## src/rtl/ledz_pkg.sv

```systemverilog
// Shared opcodes, parser states and panel geometry for the display write path.
`timescale 1ns/1ps
package ledz_pkg;

   localparam int ROWLEN = 64;

   localparam logic [3:0] OP_NOP    = 4'h0;
   localparam logic [3:0] OP_WRITE  = 4'h1;
   localparam logic [3:0] OP_FILL   = 4'h2;
   localparam logic [3:0] OP_BRIGHT = 4'h4;

   typedef enum logic [2:0] {
      ST_IDLE,
      ST_COUNT,
      ST_DATA,
      ST_FILLVAL,
      ST_FILL,
      ST_DISCARD
   } state_t;

endpackage

```

## src/rtl/spi_cmd_writer_if.sv

```systemverilog
// Word input from the SPI slave plus the memory write port and status outputs.
`timescale 1ns/1ps
interface spi_cmd_writer_if #(
   parameter int ADDR_W = 11,
   parameter int DATA_W = 16
);
   logic              in_valid;
   logic [DATA_W-1:0] in_data;
   logic              frame_end;
   logic              mem_wen;
   logic [ADDR_W-1:0] mem_addr;
   logic [DATA_W-1:0] mem_wdata;
   logic [5:0]        brightness;
   logic              busy;
   logic [7:0]        err_count;

   modport slave (
      input  in_valid, in_data, frame_end,
      output mem_wen, mem_addr, mem_wdata, brightness, busy, err_count
   );

   modport master (
      output in_valid, in_data, frame_end,
      input  mem_wen, mem_addr, mem_wdata, brightness, busy, err_count
   );
endinterface

```

## src/rtl/word_fifo.sv

```systemverilog
// Show-ahead synchronous FIFO; a pop in the same cycle frees room for a push when full.
`timescale 1ns/1ps
module word_fifo #(
   parameter int DEPTH = 4,
   parameter int WIDTH = 16
) (
   input  logic             clk,
   input  logic             rst_n,
   input  logic             push,
   input  logic [WIDTH-1:0] din,
   input  logic             pop,
   output logic             full,
   output logic             empty,
   output logic [WIDTH-1:0] dout
);
   localparam int PTR_W = $clog2(DEPTH);

   logic [WIDTH-1:0] mem [DEPTH];
   logic [PTR_W:0]   wr_ptr_reg;
   logic [PTR_W:0]   rd_ptr_reg;
   logic             do_pop;
   logic             do_push;

   // Extra pointer bit distinguishes full from empty when the indices match.
   assign empty   = (wr_ptr_reg == rd_ptr_reg);
   assign full    = (wr_ptr_reg[PTR_W] != rd_ptr_reg[PTR_W]) &&
                    (wr_ptr_reg[PTR_W-1:0] == rd_ptr_reg[PTR_W-1:0]);
   assign do_pop  = pop & ~empty;
   assign do_push = push & (~full | do_pop);
   assign dout    = mem[rd_ptr_reg[PTR_W-1:0]];

   always_ff @(posedge clk) begin
      if (do_push) begin
         mem[wr_ptr_reg[PTR_W-1:0]] <= din;
      end
   end

   always_ff @(posedge clk or negedge rst_n) begin
      if (!rst_n) begin
         wr_ptr_reg <= '0;
         rd_ptr_reg <= '0;
      end else begin
         if (do_push) wr_ptr_reg <= wr_ptr_reg + 1'b1;
         if (do_pop)  rd_ptr_reg <= rd_ptr_reg + 1'b1;
      end
   end
endmodule

```

## src/rtl/spi_cmd_writer.sv

```systemverilog
// Parses framed SPI command words and drives the banked display memory write port.
`timescale 1ns/1ps
module spi_cmd_writer
   import ledz_pkg::*;
#(
   parameter int ADDR_W     = 11,
   parameter int DATA_W     = 16,
   parameter int FIFO_DEPTH = 4
) (
   input  logic            clk,
   input  logic            rst_n,
   spi_cmd_writer_if.slave bus
);
   localparam int CNT_W = ADDR_W + 1;
   localparam logic [CNT_W-1:0] MAX_CNT = {1'b1, {ADDR_W{1'b0}}};
   localparam logic [CNT_W-1:0] ONE_CNT = {{(CNT_W-1){1'b0}}, 1'b1};

   state_t            state_reg, state_next;
   logic [ADDR_W-1:0] addr_reg, addr_next;
   logic [CNT_W-1:0]  remaining_reg, remaining_next;
   logic              fill_mode_reg, fill_mode_next;
   logic [DATA_W-1:0] fill_color_reg, fill_color_next;
   logic              mem_wen_reg, mem_wen_next;
   logic [ADDR_W-1:0] mem_addr_reg, mem_addr_next;
   logic [DATA_W-1:0] mem_wdata_reg, mem_wdata_next;
   logic [5:0]        brightness_reg, brightness_next;
   logic [7:0]        err_count_reg, err_count_next;
   logic              end_pending_reg, end_pending_next;

   logic              fifo_pop, fifo_full, fifo_empty;
   logic [DATA_W-1:0] fifo_dout;
   logic [3:0]        opcode;
   logic [CNT_W-1:0]  count_raw, count_clamped;
   logic              drop, abort, fsm_err, do_write;
   logic [DATA_W-1:0] write_data;
   logic [8:0]        err_sum;

   word_fifo #(.DEPTH(FIFO_DEPTH), .WIDTH(DATA_W)) u_fifo (
      .clk   (clk),
      .rst_n (rst_n),
      .push  (bus.in_valid),
      .din   (bus.in_data),
      .pop   (fifo_pop),
      .full  (fifo_full),
      .empty (fifo_empty),
      .dout  (fifo_dout)
   );

   assign opcode        = fifo_dout[DATA_W-1:DATA_W-4];
   assign count_raw     = fifo_dout[CNT_W-1:0];
   assign count_clamped = (count_raw == '0 || count_raw > MAX_CNT) ? MAX_CNT : count_raw;
   assign drop          = bus.in_valid & fifo_full & ~fifo_pop;
   // A frame end waits for buffered words to drain and never cuts a fill short.
   assign abort         = end_pending_reg && fifo_empty && (state_reg != ST_FILL);

   always_comb begin
      state_next       = state_reg;
      addr_next        = addr_reg;
      remaining_next   = remaining_reg;
      fill_mode_next   = fill_mode_reg;
      fill_color_next  = fill_color_reg;
      mem_wen_next     = 1'b0;
      mem_addr_next    = mem_addr_reg;
      mem_wdata_next   = mem_wdata_reg;
      brightness_next  = brightness_reg;
      fifo_pop         = 1'b0;
      fsm_err          = 1'b0;
      do_write         = 1'b0;
      write_data       = fifo_dout;
      end_pending_next = bus.frame_end | (end_pending_reg & ~abort);

      if (abort) begin
         state_next = ST_IDLE;
         fsm_err    = (state_reg == ST_COUNT) || (state_reg == ST_DATA) ||
                      (state_reg == ST_FILLVAL);
      end else begin
         case (state_reg)
            ST_IDLE: begin
               if (!fifo_empty) begin
                  fifo_pop  = 1'b1;
                  addr_next = fifo_dout[ADDR_W-1:0];
                  case (opcode)
                     OP_NOP: ;
                     OP_WRITE: begin
                        fill_mode_next = 1'b0;
                        state_next     = ST_COUNT;
                     end
                     OP_FILL: begin
                        fill_mode_next = 1'b1;
                        state_next     = ST_COUNT;
                     end
                     OP_BRIGHT: brightness_next = fifo_dout[5:0];
                     default: begin
                        fsm_err    = 1'b1;
                        state_next = ST_DISCARD;
                     end
                  endcase
               end
            end
            ST_COUNT: begin
               if (!fifo_empty) begin
                  fifo_pop       = 1'b1;
                  remaining_next = count_clamped;
                  state_next     = fill_mode_reg ? ST_FILLVAL : ST_DATA;
               end
            end
            ST_DATA: begin
               if (!fifo_empty) begin
                  fifo_pop = 1'b1;
                  do_write = 1'b1;
                  if (remaining_reg == ONE_CNT) state_next = ST_IDLE;
               end
            end
            ST_FILLVAL: begin
               // The colour word itself produces the first fill write.
               if (!fifo_empty) begin
                  fifo_pop        = 1'b1;
                  fill_color_next = fifo_dout;
                  do_write        = 1'b1;
                  state_next      = (remaining_reg == ONE_CNT) ? ST_IDLE : ST_FILL;
               end
            end
            ST_FILL: begin
               do_write   = 1'b1;
               write_data = fill_color_reg;
               if (remaining_reg == ONE_CNT) state_next = ST_IDLE;
            end
            ST_DISCARD: begin
               if (!fifo_empty) fifo_pop = 1'b1;
            end
            default: state_next = ST_IDLE;
         endcase
      end

      if (do_write) begin
         mem_wen_next   = 1'b1;
         mem_addr_next  = addr_reg;
         mem_wdata_next = write_data;
         addr_next      = addr_reg + 1'b1;
         remaining_next = remaining_reg - 1'b1;
      end

      // Overflow drop and parser error can land in the same cycle.
      err_sum        = {1'b0, err_count_reg} + {8'd0, drop} + {8'd0, fsm_err};
      err_count_next = err_sum[8] ? 8'hFF : err_sum[7:0];
   end

   always_ff @(posedge clk or negedge rst_n) begin
      if (!rst_n) begin
         state_reg       <= ST_IDLE;
         addr_reg        <= '0;
         remaining_reg   <= '0;
         fill_mode_reg   <= 1'b0;
         fill_color_reg  <= '0;
         mem_wen_reg     <= 1'b0;
         mem_addr_reg    <= '0;
         mem_wdata_reg   <= '0;
         brightness_reg  <= 6'd63;
         err_count_reg   <= '0;
         end_pending_reg <= 1'b0;
      end else begin
         state_reg       <= state_next;
         addr_reg        <= addr_next;
         remaining_reg   <= remaining_next;
         fill_mode_reg   <= fill_mode_next;
         fill_color_reg  <= fill_color_next;
         mem_wen_reg     <= mem_wen_next;
         mem_addr_reg    <= mem_addr_next;
         mem_wdata_reg   <= mem_wdata_next;
         brightness_reg  <= brightness_next;
         err_count_reg   <= err_count_next;
         end_pending_reg <= end_pending_next;
      end
   end

   assign bus.mem_wen    = mem_wen_reg;
   assign bus.mem_addr   = mem_addr_reg;
   assign bus.mem_wdata  = mem_wdata_reg;
   assign bus.brightness = brightness_reg;
   assign bus.err_count  = err_count_reg;
   assign bus.busy       = (state_reg != ST_IDLE) || !fifo_empty;
endmodule

```

## src/flat_wrapper.sv

```systemverilog
// flat-port wrapper written by rule: the top's interface ports become plain ports
module spi_cmd_writer_flat import ledz_pkg::*;
#(
   parameter int ADDR_W     = 11,
   parameter int DATA_W     = 16,
   parameter int FIFO_DEPTH = 4
)
  (clk, rst_n, bus_in_valid, bus_in_data, bus_frame_end, bus_mem_wen, bus_mem_addr, bus_mem_wdata, bus_brightness, bus_busy, bus_err_count);
  spi_cmd_writer_if #(.ADDR_W(ADDR_W), .DATA_W(DATA_W)) bus_i ();
  input  logic clk;
  input  logic rst_n;
  input wire logic [$bits(bus_i.in_valid)-1:0] bus_in_valid;
  input wire logic [$bits(bus_i.in_data)-1:0] bus_in_data;
  input wire logic [$bits(bus_i.frame_end)-1:0] bus_frame_end;
  output wire logic [$bits(bus_i.mem_wen)-1:0] bus_mem_wen;
  output wire logic [$bits(bus_i.mem_addr)-1:0] bus_mem_addr;
  output wire logic [$bits(bus_i.mem_wdata)-1:0] bus_mem_wdata;
  output wire logic [$bits(bus_i.brightness)-1:0] bus_brightness;
  output wire logic [$bits(bus_i.busy)-1:0] bus_busy;
  output wire logic [$bits(bus_i.err_count)-1:0] bus_err_count;
  assign bus_i.in_valid = bus_in_valid;
  assign bus_i.in_data = bus_in_data;
  assign bus_i.frame_end = bus_frame_end;
  assign bus_mem_wen = bus_i.mem_wen;
  assign bus_mem_addr = bus_i.mem_addr;
  assign bus_mem_wdata = bus_i.mem_wdata;
  assign bus_brightness = bus_i.brightness;
  assign bus_busy = bus_i.busy;
  assign bus_err_count = bus_i.err_count;
  spi_cmd_writer #(.ADDR_W(ADDR_W), .DATA_W(DATA_W), .FIFO_DEPTH(FIFO_DEPTH)) u_core (.clk(clk), .rst_n(rst_n), .bus(bus_i));
endmodule
```

## config.mk

```make
export PLATFORM = asap7
export DESIGN_NAME = spi_cmd_writer_flat
export DESIGN_NICKNAME = d
export VERILOG_FILES = /design/src/rtl/ledz_pkg.sv /design/src/rtl/spi_cmd_writer_if.sv /design/src/rtl/word_fifo.sv /design/src/rtl/spi_cmd_writer.sv /design/src/flat_wrapper.sv
export SDC_FILE = /design/constraint.sdc
export NUM_CORES = 1
export LEC_CHECK = 0
export ABC_AREA = 0
export BUFFER_PORTS_ARGS = -buffer_cell BUFx2_ASAP7_75t_R
export CELL_PAD_IN_SITES_DETAIL_PLACEMENT = 1
export CELL_PAD_IN_SITES_GLOBAL_PLACEMENT = 2
export CORE_ASPECT_RATIO = 1.4
export CORE_MARGIN = 1
export CORE_UTILIZATION = 41
export CORNER = WC
export DETAILED_ROUTE_END_ITERATION = 6
export GPL_ROUTABILITY_DRIVEN = 0
export PLACE_DENSITY = 0.84
export SYNTH_ARGS = -nofsm -noshare
export SYNTH_HDL_FRONTEND = slang
export SYNTH_SLANG_ARGS = --single-unit
```

## constraint.sdc

```tcl
# times in ps, capacitances in fF
create_clock -name clk -period 940 [get_ports clk]
set_input_delay 94 -clock clk [delete_from_list [all_inputs] [get_ports clk]]
set_output_delay 94 -clock clk [all_outputs]
set_load 2 [all_outputs]
```

==> results of run 1 <==
[final timing paths]
check / start / to
worst max-delay path: u_core.u_fifo.rd_ptr_reg[1]$_DFFE_PN0P_ / u_core.bus.err_count[2]$_DFF_PN0_
worst min-delay path: bus_frame_end / u_core.end_pending_reg$_DFF_PN0_
worst max register to register: u_core.u_fifo.rd_ptr_reg[1]$_DFFE_PN0P_ / u_core.bus.err_count[2]$_DFF_PN0_
worst min register to register: u_core.bus.mem_addr[8]$_DFFE_PN0P_ / u_core.bus.mem_addr[8]$_DFFE_PN0P_
max in group asynchronous: rst_n / u_core.u_fifo.wr_ptr_reg[0]$_DFFE_PN0P_
min in group asynchronous: rst_n / u_core.bus.mem_wdata[4]$_DFFE_PN0P_
[worst max-delay path, cell delays in order (launching register included)]
cell         delay [ps]
DFFASRHQNx1          87
BUFx6f               62
NAND2x1              21
OA211x2              60
NOR2x1               38
XNOR2x2              42
OR4x1                40
INVx1                18
OA33x2               69
FAx1                 50
NAND2x1              41
OR3x1                61
OR2x2                49
OR3x1                62
NOR2x1               45
OR2x2                45
[metrics by stage]
step	cells	hold WS (ps)	power (W)	util, %
6_report	1148	21.2	0.00101	47.9
5_1_grt	1148	14.0	0.00105	47.9
3_5_place_dp	1098	84.6	0.000865	45.4
3_3_place_gp	1098	83.9	0.000860	45.4
2_1_floorplan	925	51.2	0.000790	-
4_1_cts	1131	0.785	0.00102	47.5
[power breakdown]
group          internal [W]  leakage [nW]  switching, W  total, W
clock network     0.0000937           114     0.0000574  0.000151
registers          0.000282           416     0.0000566  0.000340
logic              0.000254           692      0.000266  0.000520
total              0.000630          1220      0.000380   0.00101
[cells by family after synthesis]
kind of cell | Yosys count | share of synthesized area, %
buffers and inverters | 163 | 7.88
other | 1 | 0.0388
xor gates and xnor gates | 11 | 1.57
and+or+nand+nor | 233 | 18.7
AOI/OAI and AO/OA | 269 | 24.1
adders and majority gates | 1 | 0.181
DFF | 156 | 47.5
[layout make-up]
cell class / count / area [um2]
clock buffers: 28 / 5.38
tie cells: 92 / 4.02
repair buffers: 96 / 7.17
clock inverters: 4 / 0.292
fillers: 1808 / 141
flip-flops and latches: 156 / 53.5
inverters: 114 / 5.02
well taps: 144 / 4.20
multi-input cells: 514 / 50.2
[synth_stat cells, drive strengths merged]
master / count / area share, %
OR2: 11 / 0.85
NAND2: 57 / 4.5
AO22: 2 / 0.23
AO21: 140 / 11
OA21: 45 / 4.1
OA211: 40 / 4.1
BUF: 49 / 3.4
AO32: 9 / 0.93
AND3: 13 / 1.0
OAI22: 2 / 0.26
FA: 1 / 0.18
OAI21: 12 / 1.2
INV: 114 / 4.5
OA33: 1 / 0.13
AOI22: 1 / 0.13
AOI21: 8 / 0.83
AOI211: 2 / 0.31
OA22: 1 / 0.13
OR3: 27 / 2.1
AND2: 14 / 1.1
NOR2: 92 / 7.1
NAND3: 2 / 0.40
DFFASRHQN: 92 / 31
XOR2: 2 / 0.28
TIEHI: 1 / 0.039
AO221: 5 / 0.65
OR4: 5 / 0.48
XNOR2: 9 / 1.3
AND5: 2 / 0.21
OR5: 1 / 0.10
AND4: 9 / 0.82
OA222: 1 / 0.16
DFFHQN: 64 / 17
[per-layer routing]
metal / wire, um / vias to the layer above
M1: - / 2998
M2: 878 / 4335
M3: 1240 / 243
M4: 127 / 51
M5: 55 / 0
M6: 0 / 0
M7: 0 / -
==> run metrics, run 1 <==
via/cell ratio=6.64; CP Max Fanout=44; # port buffers=62; max reg flops=64; core area=271 um2; crit path kind=reg -> reg; largest net degree at the start of global routing=48; FF-to-FF setup slack=110 ps; Warnings, synthesis=1; worst hold path type=in -> reg; Worst EP required=1036 ps; Post-route DRC=0; # rows=72; most frequent cells in the layout=AO21x1 (140), INVx1 (112), BUFx2 (95); CP endpoint kind=flop; ant diodes=0; power per cell area=7790 mW/mm2; endpoints failing setup=0; # nets final=1012; die area=346 um2; DIE HEIGHT=21.6 um; CTS root buf=BUFx4; cts bufs inserted=17; DR WL/cell=2.01 um; max-cap violation count=0; Leak=1220 nW; Design Area, Final=130 um2; Pre-antenna DRT Iters=4; kind of start point of the critical path=flop; global-route wire length before repair=3610 um; Iteration-0 DRC Markers=175; Post-Syn Area=113 um2; pre-CTS setup slack=118 ps; fraction of the yosys area taken by sequential cells=47.5%; GR M2 Demand/Resource=16.7%; Synth Register Bits=156; Worst-Margin Slew=267 ps; Die Wd=16.0 um; dpl hpwl=1630 um; M3 usage=18.5%; Final Slew Violations=0; RSZ-0062 raised after global routing=false; clk_skew=9.92 ps; TNS Setup=0 ps; clk buf depth=2; worst setup margin=110 ps; Critical Path AT=926 ps; clock edge transition at the registers on the reported setup and hold paths=24 ps; ANT nets after route=0; period utilization=88.3%; post-CTS setup buffers=0; Synth cell types=40; Vias=7627; Post-CTS Resized=0; status=finished, final reports clean; final WL=2300 um; Initial Utilization=41.6%; H-tree levels=4; Max-slew headroom=16.5%; Fin. Hold Viols=0; M4 usage=2.28%; fin crit period=830 ps; Syn Area/Cell=0.135 um2; leading cell type in the layout, fill and taps excluded=AO21x1; GRT Max-Usage Layer=M3; path depth of the worst reg2reg path=15; clk sinks=156; Post-Syn Instances=834; hold_buf cts=1; f_max=1200 MHz; TritonCTS clock tree=done; peak supply drop=2.00 mV; clock insertion delay at the later pin of the skew report=131 ps; vias in the first global route=7218; I/O pin cnt=63; layout cell share with drive strength beyond 1=25.7%; area post-placement=123 um2; Hold Crit Depth=3; global-route usage over all layers=8.26%; Area Growth Syn to Fin=15.2%; total gr overflow=0
No activity file was read; power rests on OpenSTA's default activity.
==> run 2: changes to the inputs <==
--- a/config.mk
+++ b/config.mk
@@ -6,14 +6,14 @@
 export NUM_CORES = 1
 export LEC_CHECK = 0
 export ABC_AREA = 0
-export BUFFER_PORTS_ARGS = -buffer_cell BUFx2_ASAP7_75t_R
 export CELL_PAD_IN_SITES_DETAIL_PLACEMENT = 1
 export CELL_PAD_IN_SITES_GLOBAL_PLACEMENT = 2
 export CORE_ASPECT_RATIO = 1.4
 export CORE_MARGIN = 1
-export CORE_UTILIZATION = 41
+export CORE_UTILIZATION = 43
 export CORNER = WC
 export DETAILED_ROUTE_END_ITERATION = 6
+export DONT_BUFFER_PORTS = 1
 export GPL_ROUTABILITY_DRIVEN = 0
 export PLACE_DENSITY = 0.84
 export SYNTH_ARGS = -nofsm -noshare
==> run metrics, run 2 (same netlist as run 1, synthesis figures left out) <==
status=finished, final reports clean; I/O pin cnt=63; Max-slew headroom=13.6%; peak supply drop=2.00 mV; most frequent cells in the layout=AO21x1 (140), INVx1 (112), NOR2x1 (92), DFFASRHQNx1 (92), TIEHIx1 (92); clk sinks=156; total gr overflow=0; vias in the first global route=6943; TNS Setup=0 ps; Iteration-0 DRC Markers=148; CP endpoint kind=flop; clock insertion delay at the later pin of the skew report=129 ps; Critical Path AT=940 ps; # rows=70; Vias=7422; # port buffers=0; clk_skew=10.1 ps; CTS root buf=BUFx4; post-CTS setup buffers=0; global-route wire length before repair=3540 um; # nets final=966; max-cap violation count=0; Fin. Hold Viols=0; via/cell ratio=6.76; pre-CTS setup slack=107 ps; layout cell share with drive strength beyond 1=22.1%; dpl hpwl=1560 um; core area=257 um2; Final Slew Violations=0; Pre-antenna DRT Iters=4; fillers=1744; worst setup path startpoint=u_core.u_fifo.rd_ptr_reg[1]$_DFFE_PN0P_; CP Max Fanout=40; R2R Path Start=u_core.u_fifo.rd_ptr_reg[1]$_DFFE_PN0P_; leading cell type in the layout, fill and taps excluded=AO21x1; Worst-Margin Slew=276 ps; Area Growth Syn to Fin=12.2%; ant diodes=0; TritonCTS clock tree=done; largest net degree at the start of global routing=93; Initial Utilization=43.8%; max reg flops=64; Worst EP required=1034 ps; Post-route DRC=0; worst setup margin=94.7 ps; cts bufs inserted=17; clk buf depth=2; f_max=1180 MHz; endpoints failing setup=0; hold_buf cts=25; RSZ-0062 raised after global routing=false; worst hold path type=in -> async; Non-Filler Instances=1098; ANT nets after route=0; crit path kind=reg -> reg; Placed Cells=1027; die area=332 um2; Leak=1180 nW; clock edge transition at the registers on the reported setup and hold paths=25 ps; Die Wd=15.7 um; power per cell area=7830 mW/mm2; fin crit period=845 ps; global-route usage over all layers=8.32%; final WL=2230 um; DR WL/cell=2.03 um; kind of start point of the critical path=flop; DIE HEIGHT=21.2 um; H-tree levels=4; period utilization=89.9%
[run 2: changes by cell type in the layout (fill, tap and decap cells not counted), sizes merged]
cell  delta
BUF     -54
INV      +8
[run 2: metrics by stage]
step | power (W) | cell area, um2 | hold WS (ps) | util [%]
floorplan | 0.000790 | 117 | 51.2 | -
global placement | 0.000833 | 118 | 64.9 | 45.8
detailed placement | 0.000837 | 118 | 62.0 | 45.8
CTS | 0.000994 | 125 | 0.00153 | 48.7
global route | 0.00103 | 126 | 10.3 | 49.1
finish | 0.000989 | 126 | 14.8 | 49.1
[run 2: power breakdown]
| part | internal [W] | leakage (nW) | switching, W |
|---|---|---|---|
| registers | 0.000282 | 416 | 0.0000579 |
| logic | 0.000239 | 645 | 0.000257 |
| clock network | 0.0000886 | 115 | 0.0000631 |
| total | 0.000610 | 1180 | 0.000378 |
[run 2: layer usage]
metal / GRT usage, % / routed length, um
M2: 17.9 / 855
M5: 2.11 / 53
M3: 17.9 / 1190
M7: 0 / 0
M4: 2.55 / 138
M6: 0 / 0
[run 2: layout make-up]
cell class	count	area, um2	area share [%]
Clock buffer	20	4.68	3.70
Clock inverter	12	1.01	0.796
Inverter	114	5.02	3.97
Multi-Input combinational cell	514	50.2	39.7
Sequential cell	156	53.5	42.4
Tap cell	140	4.08	3.23
Tie cell	92	4.02	3.18
Timing Repair Buffer	50	3.85	3.05
[run 2: worst max-delay path, stage by stage, from the launching register on]
cell and delay (ps):
DFFASRHQNx1 81, BUFx3 72, XNOR2x2 84, NAND3x2 70, NAND2x2 71, AND2x4 84
INVx2 117, NOR2x1 125, OAI21x1 38, OA211x2 46
[run 2: worst paths after layout]
path | cells past startpoint | end | slack, ps
hold / removal | 2 | u_core.bus.err_count[2]$_DFF_PN0_ | 15
setup reg to reg | 9 | u_core.addr_reg[5]$_DFFE_PN0P_ | 95
min in group clk | 3 | u_core.end_pending_reg$_DFF_PN0_ | 23
hold reg to reg | 1 | u_core.bus.mem_addr[8]$_DFFE_PN0P_ | 85
max in group asynchronous | 2 | u_core.bus.brightness[5]$_DFFE_PN1P_ | 814
setup / recovery | 9 | u_core.addr_reg[5]$_DFFE_PN0P_ | 95
==> run 3: changes to the inputs <==
--- a/config.mk
+++ b/config.mk
@@ -18,4 +18,6 @@
 export PLACE_DENSITY = 0.84
 export SYNTH_ARGS = -nofsm -noshare
 export SYNTH_HDL_FRONTEND = slang
+export SYNTH_HIERARCHICAL = 1
+export SYNTH_MINIMUM_KEEP_SIZE = 0
 export SYNTH_SLANG_ARGS = --single-unit
==> run metrics, run 3 <==
layout cell share with drive strength beyond 1=21.6%; Critical Path AT=932 ps; Post-route DRC=0; RSZ-0062 raised after global routing=false; critical path's slowest cell=DFFASRHQNx1; kind of start point of the critical path=flop; CP endpoint kind=flop; worst hold path type=in -> reg; clk_skew=9.40 ps; Synth cell types=43; Syn Area/Cell=0.132 um2; Iteration-0 DRC Markers=213; area post-placement=123 um2; peak supply drop=2.62 mV; fraction of the yosys area taken by sequential cells=44.8%; Synth Register Bits=156; vias in the first global route=7574; Leak=1250 nW; CP Cell Sequence=BUFx6f, NAND2x1, OA211x2, AO21x1, XNOR2x2, OR3x1, INVx1, OA33x2, FAx1, INVx1, OR5x1, OR2x2, NOR3x1, OR2x2; period utilization=89.3%; CTS root buf=BUFx4; Post-Syn Instances=907; max incr delay on CP=138 ps; CP Max Fanout=14; fin crit period=840 ps; clk sinks=156; f_max=1190 MHz; Final Slew Violations=0; via/cell ratio=7.16; Yosys top cell by area=DFFASRHQNx1; endpoints failing setup=0; # rows=72; I/O pin cnt=63; Initial Utilization=43.8%; # nets final=1019; dpl hpwl=1820 um; most frequent cell after synthesis=INVx1; max reg flops=64; power per cell area=8130 mW/mm2; crit path kind=reg -> reg; clk buf depth=2; # port buffers=0; cts bufs inserted=17; Post-synth top flop=DFFASRHQNx1; Pre-antenna DRT Iters=4; ANT nets after route=0; Synth top area share=29.2%; Post-Syn Area=120 um2; clock edge transition at the registers on the reported setup and hold paths=25 ps; leading cell type in the layout, fill and taps excluded=INVx1; Worst EP required=1033 ps; final WL=2700 um; ant diodes=0; Worst-Margin Slew=260 ps; fraction of registers with async set/reset=59.0%; largest net degree at the start of global routing=93; most area-consuming cells after synthesis=DFFASRHQNx1 (29%), DFFHQNx1 (16%), AO21x1 (8.9%), INVx1 (5.4%), AND3x1 (4.8%); TritonCTS clock tree=done; TNS Setup=0 ps; final core occ=48.1%; H-tree levels=4; Vias=8269; clock insertion delay at the later pin of the skew report=127 ps; status=finished, final reports clean; core area=273 um2; DIE HEIGHT=21.7 um; Die Wd=16.1 um; global-route usage over all layers=9.34%; Warnings, synthesis=34; total gr overflow=0; die area=350 um2; Design Area, Final=131 um2; global-route wire length before repair=4140 um; Area Growth Syn to Fin=9.69%; most frequent cells in the layout=INVx1 (147), AO21x1 (122), DFFASRHQNx1 (92), TIEHIx1 (92), AND3x1 (66); max-cap violation count=0; Max-slew headroom=18.7%; DR WL/cell=2.34 um; Fin. Hold Viols=0; list of most frequent post-synthesis cells=INVx1 (147), AO21x1 (122), DFFASRHQNx1 (92), AND3x1 (66), DFFHQNx1 (64)
run 3: logic make-up after synthesis:
family | after synthesis | synth area share, %
AOI/OAI and AO/OA | 289 | 25.2
xor gates and xnor gates | 13 | 1.77
adders and majority gates | 1 | 0.171
buffers and inverters | 212 | 10.3
DFF | 156 | 44.8
other | 2 | 0.0731
and+or+nand+nor | 234 | 17.7
run 3: final cells by class:
cell class / count / area [um2]
sequential: 156 / 53.5
fill: 1840 / 142
inverter: 149 / 6.55
clock buffer: 24 / 5.19
tie: 92 / 4.02
clock inverter: 8 / 0.612
timing repair buffer: 45 / 3.48
tap: 144 / 4.20
multi-input combinational: 537 / 53.6
run 3: critical path: cells and delay by family (launching register included):
family | cells | cell delay, ps
xor+xnor | 1 | 51
flops | 1 | 138
compound gates | 3 | 171
buf+inv | 3 | 104
fa+ha+maj | 1 | 61
simple gates | 6 | 276
run 3: final timing paths:
path	startpoint	end	slack, ps	cells after the start
min in group asynchronous	rst_n	u_core/bus.err_count[5]$_DFF_PN0_	11	2
setup reg to reg	u_core/u_fifo/rd_ptr_reg[1]$_DFFE_PN0P_	u_core/bus.err_count[1]$_DFF_PN0_	100	14
setup / recovery	u_core/u_fifo/rd_ptr_reg[1]$_DFFE_PN0P_	u_core/bus.err_count[1]$_DFF_PN0_	100	14
hold reg to reg	u_core/bus.mem_wdata[9]$_DFFE_PN0P_	u_core/bus.mem_wdata[9]$_DFFE_PN0P_	83	1
max in group asynchronous	rst_n	u_core/state_reg[1]$_DFFE_PN0P_	826	2
hold / removal	bus_in_data[2]	u_core/u_fifo/mem[3][2]$_DFFE_PP_	8	2
run 3: per-layer routing:
| metal | wire, um | vias up | GRT usage, % |
|---|---|---|---|
| M5 | 47 | 0 | 1.96 |
| M4 | 157 | 53 | 2.34 |
| M1 | - | 3131 | - |
| M6 | 0 | 0 | 0 |
| M3 | 1480 | 362 | 20.9 |
| M2 | 1020 | 4723 | 19.9 |
| M7 | 0 | - | 0 |
run 3: timing repair:
action | 4_1_cts | 5_1_grt
setup buffers | 0 | 0
hold buffers | 21 | 10
endpoints found under the hold margin | 142 | 10
run 3: metrics by stage:
step                      total power, W  worst slack [ps]  std cells  hold slack [ps]
after floorplan                 0.000863               145        997             51.2
after global placement          0.000907               121       1092             68.0
after detailed placement        0.000912               110       1092             68.2
after CTS                        0.00107               101       1145             2.42
after global routing             0.00111              72.1       1155           0.0362
final                            0.00107               100       1155             8.32
run 3: report_power, final:
part           total [W]  switching [W]  internal (W)  leakage [nW]
clock           0.000155      0.0000611     0.0000938           117
combinational   0.000569       0.000303      0.000265           712
sequential      0.000343      0.0000589      0.000284           415
